==> config.mk <==
export PLATFORM = ihp-sg13g2
export DESIGN_NAME = pwm_button_conditioner
export DESIGN_NICKNAME = d
export VERILOG_FILES = /design/src/rtl/pwm_button_conditioner.sv
export SDC_FILE = /design/constraint.sdc
export NUM_CORES = 1
export LEC_CHECK = 0
export ABC_AREA = 1
export BUFFER_PORTS_ARGS = -buffer_cell sg13g2_buf_4
export CORE_ASPECT_RATIO = 0.6
export CORE_MARGIN = 20
export CORE_UTILIZATION = 60
export CTS_CLUSTER_DIAMETER = 80
export DETAILED_ROUTE_END_ITERATION = 8
export PLACE_DENSITY = 0.81
export SKIP_LAST_GASP = 1
export SLEW_MARGIN = 15
export SYNTH_ARGS = -nofsm -noshare
export SYNTH_HDL_FRONTEND = slang
export SYNTH_SLANG_ARGS = --single-unit
export TNS_END_PERCENT = 20
==> constraint.sdc <==
create_clock -name i_clk -period 2.3 [get_ports i_clk]
set_input_delay 0.115 -clock i_clk [delete_from_list [all_inputs] [get_ports i_clk]]
set_output_delay 0.115 -clock i_clk [all_outputs]
set_load 0.02 [all_outputs]
==> src/rtl/pwm_button_conditioner.sv <==
// -----------------------------------------------------------------------------
// pwm_button_conditioner
//
// Turns two raw, bouncing, asynchronous push buttons into clean one-cycle
// increment/decrement requests for the downstream PWM generator.
// Per button: two-flop synchronizer, counter-based debounce, and a press pulse
// registered on the same edge the debounced level rises.
//
// Optional feature (macro PWM_BTN_AUTO_REPEAT_EN):
//   When defined, a button held alone repeats its pulse HOLD_CYCLES after the
//   press (or after the other button releases), then every REPEAT_CYCLES.
//   When undefined, exactly one pulse is produced per debounced press.
//
// Ports:
//   i_clk           system clock (100 MHz)
//   i_rst_n         asynchronous active-low reset
//   i_increase_btn  raw increase button, asynchronous, active-high
//   i_decrease_btn  raw decrease button, asynchronous, active-high
//   o_inc_pulse     one-cycle increment request
//   o_dec_pulse     one-cycle decrement request
//   o_inc_level     debounced increase-button level
//   o_dec_level     debounced decrease-button level
// -----------------------------------------------------------------------------
module pwm_button_conditioner #(
  parameter int DEBOUNCE_CYCLES = 1000000,
  parameter int HOLD_CYCLES     = 50000000,
  parameter int REPEAT_CYCLES   = 20000000
) (
  input  logic i_clk,
  input  logic i_rst_n,
  input  logic i_increase_btn,
  input  logic i_decrease_btn,
  output logic o_inc_pulse,
  output logic o_dec_pulse,
  output logic o_inc_level,
  output logic o_dec_level
);

  localparam int              DB_W    = (DEBOUNCE_CYCLES > 1) ? $clog2(DEBOUNCE_CYCLES) : 1;
  localparam logic [DB_W-1:0] DB_LAST = DB_W'(DEBOUNCE_CYCLES - 1);

  // Bit 0 = increase button, bit 1 = decrease button.
  logic [1:0] w_raw;
  logic [1:0] r_sync1;
  logic [1:0] r_sync2;
  logic [1:0] r_level;
  logic [1:0] r_pulse;
  logic [1:0] w_flip;
  logic [1:0] w_level_nxt;
  logic [1:0] w_press;
  logic [1:0] w_rpt;

  assign w_raw = {i_decrease_btn, i_increase_btn};

  always_ff @(posedge i_clk or negedge i_rst_n) begin
    if (!i_rst_n) begin
      r_sync1 <= '0;
      r_sync2 <= '0;
    end else begin
      r_sync1 <= w_raw;
      r_sync2 <= r_sync1;
    end
  end

  genvar b;
  generate
    for (b = 0; b < 2; b++) begin : g_btn
      logic [DB_W-1:0] r_db_cnt;

      // Level flips only after DEBOUNCE_CYCLES consecutive differing samples.
      assign w_flip[b] = (r_sync2[b] != r_level[b]) && (r_db_cnt == DB_LAST);

      always_ff @(posedge i_clk or negedge i_rst_n) begin
        if (!i_rst_n) begin
          r_db_cnt <= '0;
        end else if ((r_sync2[b] == r_level[b]) || w_flip[b]) begin
          r_db_cnt <= '0;
        end else begin
          r_db_cnt <= r_db_cnt + 1'b1;
        end
      end

      // A press counts only if the other button is low both before and after
      // this edge: covers simultaneous rise and other-already-held cases.
      assign w_press[b] = w_flip[b] & w_level_nxt[b] & ~r_level[1-b] & ~w_level_nxt[1-b];

`ifdef PWM_BTN_AUTO_REPEAT_EN
      localparam int              HR_MAX   = (HOLD_CYCLES > REPEAT_CYCLES) ? HOLD_CYCLES : REPEAT_CYCLES;
      localparam int              HOLD_W   = (HR_MAX > 1) ? $clog2(HR_MAX) : 1;
      localparam logic [HOLD_W-1:0] HOLD_LAST = HOLD_W'(HOLD_CYCLES - 1);
      localparam logic [HOLD_W-1:0] RPT_LAST  = HOLD_W'(REPEAT_CYCLES - 1);

      logic              r_hold_cnt_dummy_unused;
      logic [HOLD_W-1:0] r_hold_cnt;
      logic              r_rpt_phase;
      logic              w_hold_clr;
      logic [HOLD_W-1:0] w_hold_last;

      assign r_hold_cnt_dummy_unused = 1'b0;

      // Own level low or both held: timing restarts from zero, no pulse.
      assign w_hold_clr  = ~r_level[b] | r_level[1-b];
      // First interval is the hold time, later ones the repeat period.
      assign w_hold_last = r_rpt_phase ? RPT_LAST : HOLD_LAST;
      assign w_rpt[b]    = ~w_hold_clr & (r_hold_cnt == w_hold_last);

      always_ff @(posedge i_clk or negedge i_rst_n) begin
        if (!i_rst_n) begin
          r_hold_cnt  <= '0;
          r_rpt_phase <= 1'b0;
        end else if (w_hold_clr) begin
          r_hold_cnt  <= '0;
          r_rpt_phase <= 1'b0;
        end else if (w_rpt[b]) begin
          r_hold_cnt  <= '0;
          r_rpt_phase <= 1'b1;
        end else begin
          r_hold_cnt  <= r_hold_cnt + 1'b1;
        end
      end
`endif
    end
  endgenerate

`ifndef PWM_BTN_AUTO_REPEAT_EN
  assign w_rpt = '0;
`endif

  assign w_level_nxt = r_level ^ w_flip;

  always_ff @(posedge i_clk or negedge i_rst_n) begin
    if (!i_rst_n) begin
      r_level <= '0;
      r_pulse <= '0;
    end else begin
      r_level <= w_level_nxt;
      r_pulse <= w_press | w_rpt;
    end
  end

  assign o_inc_level = r_level[0];
  assign o_dec_level = r_level[1];
  assign o_inc_pulse = r_pulse[0];
  assign o_dec_pulse = r_pulse[1];

endmodule

==> results of run 1 <==
-- cells by family (layout without fill, tap and decap cells) --
group	after synthesis	after routing	share of synthesized area (%)
flops	48	48	60.6
xor+xnor	5	5	1.87
simple gates	133	133	30.8
compound gates	5	5	1.17
buf+inv	39	63	5.57
-- area by class of cell --
type | instances | area [sq um]
flip-flops and latches | 48 | 2350
fillers | 269 | 1660
multi-input cells | 143 | 1310
inverters | 37 | 201
repair buffers | 17 | 194
clock buffers | 9 | 131
-- through the flow --
stage	utilization [%]	area, sq um	cells
floorplan	-	3880	230
global placement	68.8	4030	243
detailed placement	68.8	4030	243
CTS	71.6	4190	254
global route	71.6	4190	254
finish	71.6	4190	254
-- power groups by stage --
stage	clock, mW	combinational, mW	sequential (mW)
3_3_place_gp	0	0.0310	1.15
2_1_floorplan	0	0.0126	1.15
4_1_cts	0.321	0.0338	1.14
3_5_place_dp	0	0.0317	1.15
6_report	0.310	0.0334	1.14
5_1_grt	0.350	0.0380	1.14
-- per-layer routing --
metal / wire [um] / up-vias
Metal1: - / 824
Metal2: 2500 / 688
Metal3: 2630 / 11
Metal4: 65 / 3
Metal5: 23 / -
-- placed cells by master, fill, tap and decap left out, types with 3 or more instances in the layout --
cell type / n
dfrbpq_1: 48
nor2_1: 41
inv_1: 37
nor3_1: 31
nand2_1: 19
buf_4: 16
nand3_1: 9
buf_1: 7
nor4_1: 6
nor3_2: 6
nand2_2: 4
nor2b_2: 3
xnor2_1: 3
nor2_2: 3
and2_1: 3
o21ai_1: 3
nand4_1: 3
-- flip-flops by register name, indices dropped and copies added, names as in the netlist --
name            flops
r_level             2
r_sync1             2
g_btn.r_db_cnt     40
r_pulse             2
r_sync2             2
-- path summary, 6_finish.rpt --
| kind | end | slack [ns] | depth (start not counted) | startpoint |
|---|---|---|---|---|
| max | g_btn[1].r_db_cnt[19]$_DFF_PN0_ | 0.41 | 11 | g_btn[1].r_db_cnt[0]$_DFF_PN0_ |
| min | g_btn[0].r_db_cnt[13]$_DFF_PN0_ | 0.1 | 1 | i_rst_n |
| max reg2reg | g_btn[1].r_db_cnt[19]$_DFF_PN0_ | 0.41 | 11 | g_btn[1].r_db_cnt[0]$_DFF_PN0_ |
| min reg2reg | r_sync2[1]$_DFF_PN0_ | 0.19 | 0 | r_sync1[1]$_DFF_PN0_ |
| max in group asynchronous | g_btn[1].r_db_cnt[2]$_DFF_PN0_ | 1.49 | 4 | i_rst_n |
| min in group i_clk | r_sync2[1]$_DFF_PN0_ | 0.19 | 0 | r_sync1[1]$_DFF_PN0_ |
-- critical path: stages, from the launching register on --
cell and delay (ns):
dfrbpq_1 0.21, nand2_2 0.08, nor3_2 0.12, nand4_1 0.25
nor3_2 0.17, nand3_1 0.20, nor3_2 0.16, nand3_1 0.20
nor3_2 0.17, nand2_2 0.09, nand2b_2 0.04, nor2b_2 0.09
==> qor.txt, run 1 <==
Status: complete, no violations
Synth Area per Inst: 16.9 sq um
GR peak layer: Metal2
Worst-path maximum fanout: 4
GR Util Metal2: 11.8%
Switch Pwr: 0.193 mW
Post-place setup slack: 0.433 ns
Net count, final: 260
Synth cell types: 22
RSZ-0062 raised after global routing: no
Vias per inst: 6.01
Core footprint: 5850 sq um
Full die area: 14,700 sq um
CP Class: flip-flop to flip-flop
Hold Buf Count CTS: 2
TritonCTS clock tree: done
Max_slew headroom: 89.2%
# IOs: 8
GR Util Metal4: 0%
Detail Placement HPWL: 4060 um
Metal3 usage: 10.7%
FP Rows: 15
Setup tns final: 0 ns
Clock Sinks: 48
Final Worst Setup Slack: 0.414 ns
Seq pwr share: 76.8%
Worst-path clk slew: 0.05 ns
Switching share of power: 13.0%
Initial Util: 66.3%
Final wirelength: 5220 um
Total power: 1.48 mW
Minimum clock period: 1.89 ns
First-pass DRT Iterations: 4
Endpoints failing hold: 0
Worst-skew pair later-pin latency: 0.23 ns
Post-synth top area share: 60.6%
Gate power share: 2.3%
# resized after CTS: 0
H-tree depth: 3
Clock Skew: 0.00395 ns
Post-CTS Setup Inserts: 0
Via count: 1,526
Total GRT Usage: 5.60%
Port bufs: 7
Maximum vdd drop: 4550 uV
Pwr Density: 354 nW/um^2
Max-cap viol count: 0
Setup violators final: 0
Post-Syn Nets: 234
Max Slew Vio Count: 0
WL/cell: 20.5 um
Cts bufs inserted: 9
Pin count of the biggest net entering global routing: 9
Post-synthesis register bit count: 48
Total global routing overflow: 0
Remaining DRCs: 0
Synthesis warning total: 1
Top-count cell post-synth: dfrbpq_1
Number of global-route vias before repair: 1,692
Die Span Y: 102 um
Slew @ Worst Pin: 0.270 ns
CTS Buffer Depth: 2
Critical Path RT: 2.41 ns
Worst hold path type: input pin to async pin
Worst Hold Slack: 0.0996 ns
Root Driver: buf_4
Initial antenna violation count: 0
Critical Path Start Type: flip-flop
Antenna diodes: 0
Drt initial violations: 27
Int Pwr: 1.29 mW
Well Taps: 0
Seq/Total Area, Yosys: 60.6%
Crit share post-route: 82.0%
Die width: 144 um
Post-Synthesis Cells: 230
Cell Area, Synth: 3880 sq um
CP arrival: 2.00 ns
Max-fanout violation count: 0
Fmax achieved: 530 MHz
Worst Setup End Kind: flip-flop
Most frequent cells after synthesis: 48 x dfrbpq_1, 41 x nor2_1, 37 x inv_1
Clock Power Share: 21.0%
Top_reg_cell synth: dfrbpq_1
Synth area leaders: dfrbpq_1 61%, nor2_1 7.7%, nor3_1 7.2%
Layout area overhead: 8.00%
Antenna-violating nets left: 0
Leakage: 121 nW
Layout cell share with drive strength beyond 1: 13.4%
Leading area contributor after synthesis: dfrbpq_1
First-pass GRT wire length: 9250 um
Gp weighted congestion: 0.465
Power figures use the tool's default switching activity.
==> run 2, diff against run 1 <==
--- a/config.mk
+++ b/config.mk
@@ -9,10 +9,10 @@
 export BUFFER_PORTS_ARGS = -buffer_cell sg13g2_buf_4
 export CORE_ASPECT_RATIO = 0.6
 export CORE_MARGIN = 20
-export CORE_UTILIZATION = 60
+export CORE_UTILIZATION = 59
 export CTS_CLUSTER_DIAMETER = 80
 export DETAILED_ROUTE_END_ITERATION = 8
-export PLACE_DENSITY = 0.81
+export PLACE_DENSITY = 0.8
 export SKIP_LAST_GASP = 1
 export SLEW_MARGIN = 15
 export SYNTH_ARGS = -nofsm -noshare
==> constraint.sdc (replaced) <==
create_clock -name i_clk -period 1.9 [get_ports i_clk]
set_input_delay 0.095 -clock i_clk [delete_from_list [all_inputs] [get_ports i_clk]]
set_output_delay 0.095 -clock i_clk [all_outputs]
set_load 0.02 [all_outputs]
==> run 2 against run 1 <==
Against the previous run: routed wire length increased by 11%; register-to-register slack lost 0.37 ns; sequential cell count did not move.
==> qor.txt, run 2 (synthesis results as in run 1) <==
Number of global-route vias before repair: 1,639 (-3.1%)
Int Pwr: 1.56 mW (+21%)
Remaining DRCs: 0 (unchanged)
Endpoints failing hold: 0 (unchanged)
Pin count of the biggest net entering global routing: 9 (unchanged)
Seq pwr share: 76.4% (-0.4 points)
FP Rows: 15 (unchanged)
Switch Pwr: 0.240 mW (+25%)
First-pass DRT Iterations: 4 (unchanged)
Minimum clock period: 1.86 ns (-0.0282 ns)
Layout cell share with drive strength beyond 1: 13.1% (-0.24 points)
TritonCTS clock tree: done
RSZ-0062 raised after global routing: yes
Post-route insts no fill: 289 (+14%)
Initial antenna violation count: 0 (unchanged)
Clock Skew: 0.00688 ns (+0.00293 ns)
First-pass GRT wire length: 9160 um (-1.0%)
Well Taps: 0 (unchanged)
Leakage: 111 nW (-8.6%)
Fmax achieved: 538 MHz (+1.5%)
Die width: 145 um (+0.61%)
Maximum vdd drop: 4300 uV (-5.4%)
Clock Sinks: 48 (unchanged)
Switching share of power: 13.3% (+0.31 points)
WL/cell: 20.0 um (-2.5%)
Cells after DPL: 246 (+1.2%)
Vias per inst: 5.65 (-6.0%)
Port bufs: 7 (unchanged)
Net count, final: 295 (+13%)
Worst Setup End Kind: flip-flop
Die Span Y: 103 um (+0.51%)
Finished Cell Area: 4470 sq um (+6.6%)
Max reg flops: 40 (unchanged)
CP Class: flip-flop to flip-flop
Antenna diodes: 0 (unchanged)
Detail Placement HPWL: 4000 um (-1.3%)
Critical Path Start Type: flip-flop
Total GRT Usage: 5.40% (-0.20 points)
Max-cap viol count: 0 (unchanged)
Core footprint: 5910 sq um (+0.93%)
# IOs: 8 (unchanged)
CTS Buffer Depth: 2 (unchanged)
Drt initial violations: 30 (+11%)
H-tree depth: 3 (unchanged)
Root Driver: buf_4
Via count: 1,632 (+6.9%)
Placed Area: 4050 sq um (+0.50%)
Commonest non-fill, non-tap cell in the layout: dfrbpq_1
Most flop-heavy register: g_btn.r_db_cnt
Max_slew headroom: 91.3% (+2.1 points)
Pwr Density: 404 nW/um^2 (+14%)
CP arrival: 1.97 ns (-0.03 ns)
Clock Power Share: 21.2% (+0.2 points)
Antenna-violating nets left: 0 (unchanged)
Gate power share: 2.4% (about the same)
Max-fanout violation count: 0 (unchanged)
Setup tns final: 0 ns (unchanged)
Gp weighted congestion: 0.467 (+0.28%)
Initial Util: 65.7% (-0.61 points)
Worst-skew pair later-pin latency: 0.23 ns (about the same)
Worst-path clk slew: 0.04 ns (about the same)
Total global routing overflow: 0 (unchanged)
Layout area overhead: 15.1%
Cts bufs inserted: 9 (unchanged)
Critical Path RT: 2.01 ns (-0.40 ns)
Most frequent cells in the layout: 46 x dfrbpq_1, 42 x buf_1, 41 x nor2_1
Full die area: 14,900 sq um (+1.1%)
Worst Hold Slack: 0.0624 ns (-0.0372 ns)
Crit share post-route: 97.8% (+16 points)
Worst-path maximum fanout: 6 (+2)
Slew @ Worst Pin: 0.217 ns (-0.0525 ns)
Status: complete, no violations
Max Slew Vio Count: 0 (unchanged)
Worst hold path type: input pin to async pin
Final wirelength: 5790 um (+11%)
Setup violators final: 0 (unchanged)
run 2: cell types whose count changed in the layout (fill, tap and decap cells not counted):
cell,previous run,this run
dfrbpq_1,48,46
dfrbpq_2,0,2
buf_2,1,0
nor4_1,6,5
buf_1,7,42
buf_4,16,17
inv_1,37,36
nor4_2,0,1
inv_2,0,1
run 2: what timing repair did:
action | in CTS | in global routing
setup buffers | 0 | 32
endpoints found under the setup margin | 0 | 8
hold endpoints to repair | 2 | 0
gates resized for setup | 0 | 4
hold buffers | 2 | 0
run 2: cell type report:
| class | count | area (sq um) |
|---|---|---|
| Timing Repair Buffer | 52 | 454 |
| Sequential cell | 48 | 2360 |
| Inverter | 37 | 203 |
| Fill cell | 259 | 1440 |
| Clock buffer | 9 | 131 |
| Multi-Input combinational cell | 143 | 1320 |
run 2: final timing paths:
check | start | to | slack, ns | depth (start not counted)
worst max-delay path | g_btn[0].r_db_cnt[0]$_DFF_PN0_ | g_btn[0].r_db_cnt[17]$_DFF_PN0_ | 0.04 | 16
worst min-delay path | i_rst_n | r_level[1]$_DFF_PN0_ | 0.06 | 1
worst max register to register | g_btn[0].r_db_cnt[0]$_DFF_PN0_ | g_btn[0].r_db_cnt[17]$_DFF_PN0_ | 0.04 | 16
worst min register to register | r_sync1[1]$_DFF_PN0_ | r_sync2[1]$_DFF_PN0_ | 0.19 | 0
max in group asynchronous | i_rst_n | r_pulse[0]$_DFF_PN0_ | 1.35 | 3
min in group i_clk | r_sync1[1]$_DFF_PN0_ | r_sync2[1]$_DFF_PN0_ | 0.19 | 0
run 2: power groups by stage:
stage	clock (mW)	sequential, mW	combinational (mW)
global placement	0	1.39	0.0382
CTS	0.385	1.38	0.0419
finish	0.382	1.38	0.0429
global route	0.426	1.38	0.0482
detailed placement	0	1.39	0.0394
floorplan	0	1.39	0.0153
run 2: through the flow:
step / total power, mW / setup slack, ns / utilization [%]
finish: 1.80 / 0.0419 / 75.6
CTS: 1.80 / 0.0595 / 71.3
global route: 1.85 / -0.0831 / 75.6
detailed placement: 1.43 / 0.0666 / 68.5
global placement: 1.43 / 0.150 / 68.5
floorplan: 1.41 / 0.327 / -
run 2: worst max-delay path, cell delays in order, from the launching register on:
cell	delay (ns)
dfrbpq_1	0.21
nand2_2	0.07
nor2b_2	0.07
nand2_1	0.09
nor2b_2	0.09
nand2_2	0.09
nor3_2	0.14
nand2_1	0.10
nor2_2	0.11
nand3_1	0.10
buf_4	0.10
nor3_2	0.11
nand2_1	0.08
nor2_2	0.13
and2_1	0.13
nor2_1	0.05
nor2_1	0.06
run 2: routing by layer:
metal   part of all wire, %  wire [um]  vias to the layer above  track usage (%)
Metal1                    -          -                      896                -
Metal2                   53       3090                      719             12.7
Metal3                   45       2620                       17             9.31
Metal4                  1.3         73                        0                0
Metal5                    0          0                        -                0
==> run 3, diff against run 2 <==
--- a/config.mk
+++ b/config.mk
@@ -6,12 +6,12 @@
 export NUM_CORES = 1
 export LEC_CHECK = 0
 export ABC_AREA = 1
-export BUFFER_PORTS_ARGS = -buffer_cell sg13g2_buf_4
 export CORE_ASPECT_RATIO = 0.6
 export CORE_MARGIN = 20
-export CORE_UTILIZATION = 59
+export CORE_UTILIZATION = 60
 export CTS_CLUSTER_DIAMETER = 80
 export DETAILED_ROUTE_END_ITERATION = 8
+export DONT_BUFFER_PORTS = 1
 export PLACE_DENSITY = 0.8
 export SKIP_LAST_GASP = 1
 export SLEW_MARGIN = 15
==> run 3 against run 2 <==
Against the previous run: via count down 0.37%; final cell count down 2.4%; clock skew down 0.0013 ns; sequential cell count unchanged; sequential share of layout area up 1.0 points; design area down 1.8%; combinational power down 1%; worst hold slack better by 0.13 ns; critical path depth up 3; non-clock buffer count down 7; first-iteration DRC count up 57%; critical path type unchanged; largest cell class unchanged.
==> qor.txt, run 3 (synthesis results as in run 1) <==
Status: complete, no violations
Cts bufs inserted: 9 (unchanged)
Port bufs: 0 (-7)
Max reg flops: 40 (unchanged)
Critical Path RT: 2.00 ns (about the same)
R2R cell count: 19 (+3)
Clock Sinks: 48 (unchanged)
# IOs: 8 (unchanged)
Fmax achieved: 541 MHz (+0.55%)
Worst Setup End Kind: flip-flop
CTS Buffer Depth: 2 (unchanged)
First-pass DRT Iterations: 4 (unchanged)
Setup violators final: 0 (unchanged)
Minimum clock period: 1.85 ns (-0.0101 ns)
Well Taps: 0 (unchanged)
Crit path buf inv count: 12 (+11)
WL/cell: 20.7 um (+3.5%)
Final wirelength: 5850 um (+1.0%)
Number of global-route vias before repair: 1,539 (-6.1%)
CP arrival: 1.95 ns (-0.02 ns)
Vias per inst: 5.77 (+2.1%)
Layout area overhead: 13.0%
Slew @ Worst Pin: 0.256 ns (+0.0384 ns)
Worst-skew pair later-pin latency: 0.23 ns (about the same)
Crit share post-route: 97.3% (-0.53 points)
Remaining DRCs: 0 (unchanged)
Antenna diodes: 0 (unchanged)
Clock Skew: 0.00557 ns (-0.00131 ns)
Top routing layer in use: Metal4
DRT Metal2 WL: 2860 um (-7.3%)
Root Driver: buf_4
Full die area: 14,700 sq um (-1.1%)
Commonest non-fill, non-tap cell in the layout: dfrbpq_1
Pin count of the biggest net entering global routing: 35 (+26)
H-tree depth: 3 (unchanged)
Initial Util: 66.3% (+0.61 points)
Pwr Density: 411 nW/um^2 (+1.7%)
Routed wl Metal3: 2910 um (+11%)
Maximum vdd drop: 4210 uV (-2.0%)
Crit path max-delay family: buffers and inverters
Worst-path clk slew: 0.05 ns (about the same)
Register area: 2360 sq um (about the same)
Total power: 1.80 mW (-0.15%)
Final Worst Setup Slack: 0.0520 ns (+0.0101 ns)
Leakage: 115 nW (+3.8%)
Max Slew Vio Count: 0 (unchanged)
CP Class: flip-flop to flip-flop
Die Span Y: 102 um (-0.51%)
Gp weighted congestion: 0.474 (+1.6%)
Slowest stage delay, CP: 0.20 ns (about the same)
Hold path depth: 0
Worst hold path type: flip-flop to flip-flop
Most frequent cells in the layout: 45 x dfrbpq_1, 41 x nor2_1, 40 x buf_1
Max_slew headroom: 89.8% (-1.5 points)
Fill count: 246 (-5.0%)
Antenna-violating nets left: 0 (unchanged)
Die width: 144 um (-0.60%)
Detail Placement HPWL: 3710 um (-7.4%)
Crit path max-delay cell type: dfrbpq_2
Layout cell share with drive strength beyond 1: 12.1% (-1.1 points)
Core footprint: 5850 sq um (-0.92%)
Crit path depth: 19 (+3)
FP Rows: 15 (unchanged)
Metal4 wire len: 72 um (-1.4%)
Net count, final: 288 (-2.4%)
Post-place setup slack: 0.0692 ns (+0.00258 ns)
First-pass GRT wire length: 8680 um (-5.3%)
Fin util: 74.9% (-0.69 points)
TritonCTS clock tree: done
Total GRT Usage: 5.28% (-0.12 points)
Total global routing overflow: 0 (unchanged)
Area of the multi-input gates: 1320 sq um (unchanged)
Crit-path most repeated cell: buf_1
Via count: 1,626 (-0.37%)
Drt initial violations: 47 (+57%)
Setup tns final: 0 ns (unchanged)
Max-cap viol count: 0 (unchanged)
Worst-path maximum fanout: 4 (-2)
Max-fanout violation count: 0 (unchanged)
CP cell instances: nand2_2, nor3_2, nand4_1, nor3_2, buf_1, buf_1, buf_1, buf_1, buf_1, buf_1, buf_1, buf_1, buf_1, buf_1, buf_1, nand2_1, inv_1, nor2_1, nor3_1
Endpoints failing hold: 0 (unchanged)
Initial antenna violation count: 0 (unchanged)
Critical Path Start Type: flip-flop
Most flop-heavy register: g_btn.r_db_cnt
RSZ-0062 raised after global routing: yes
run 3: changes by cell type in the layout (fill, tap and decap cells not counted), sizes merged:
cell	change
buf	-9
dlygate4sd3	+2
run 3: worst paths after layout:
check	to	slack, ns	startpoint
min in group asynchronous	g_btn[1].r_db_cnt[18]$_DFF_PN0_	0.56	i_rst_n
setup reg to reg	g_btn[1].r_db_cnt[10]$_DFF_PN0_	0.05	g_btn[1].r_db_cnt[0]$_DFF_PN0_
hold / removal	r_sync2[0]$_DFF_PN0_	0.19	r_sync1[0]$_DFF_PN0_
setup / recovery	g_btn[1].r_db_cnt[10]$_DFF_PN0_	0.05	g_btn[1].r_db_cnt[0]$_DFF_PN0_
max in group asynchronous	g_btn[1].r_db_cnt[19]$_DFF_PN0_	0.80	i_rst_n
hold reg to reg	r_sync2[0]$_DFF_PN0_	0.19	r_sync1[0]$_DFF_PN0_
run 3: layer usage:
| layer | vias up | GRT usage, % |
|---|---|---|
| Metal5 | - | 0 |
| Metal3 | 19 | 9.99 |
| Metal1 | 882 | - |
| Metal2 | 725 | 11.2 |
| Metal4 | 0 | 0 |
run 3: per-stage QoR:
stage / hold WS (ns) / cell area [sq um] / std cells
finish: 0.191 / 4380 / 282
global route: 0.200 / 4380 / 282
CTS: 0.192 / 4080 / 244
detailed placement: 0.127 / 3890 / 231
global placement: 0.127 / 3890 / 231
floorplan: 0.127 / 3880 / 230
run 3: power by group:
part	internal (mW)	total, mW	switching (mW)
combinational	0.0136	0.0423	0.0287
sequential	1.37	1.38	0.00439
clock	0.174	0.379	0.205
run 3: area by class of cell:
class	instances	area share, %
clock buffer	9	2.98
inverter	37	4.64
multi-input combinational	143	30.2
sequential	48	53.8
timing repair buffer	45	8.44
run 3: what timing repair did:
action / 4_1_cts / 5_1_grt
hold buffers: 4 / 0
setup endpoints to repair: 0 / 8
setup buffers: 0 / 31
gates resized for setup: 0 / 7
endpoints found under the hold margin: 36 / 0
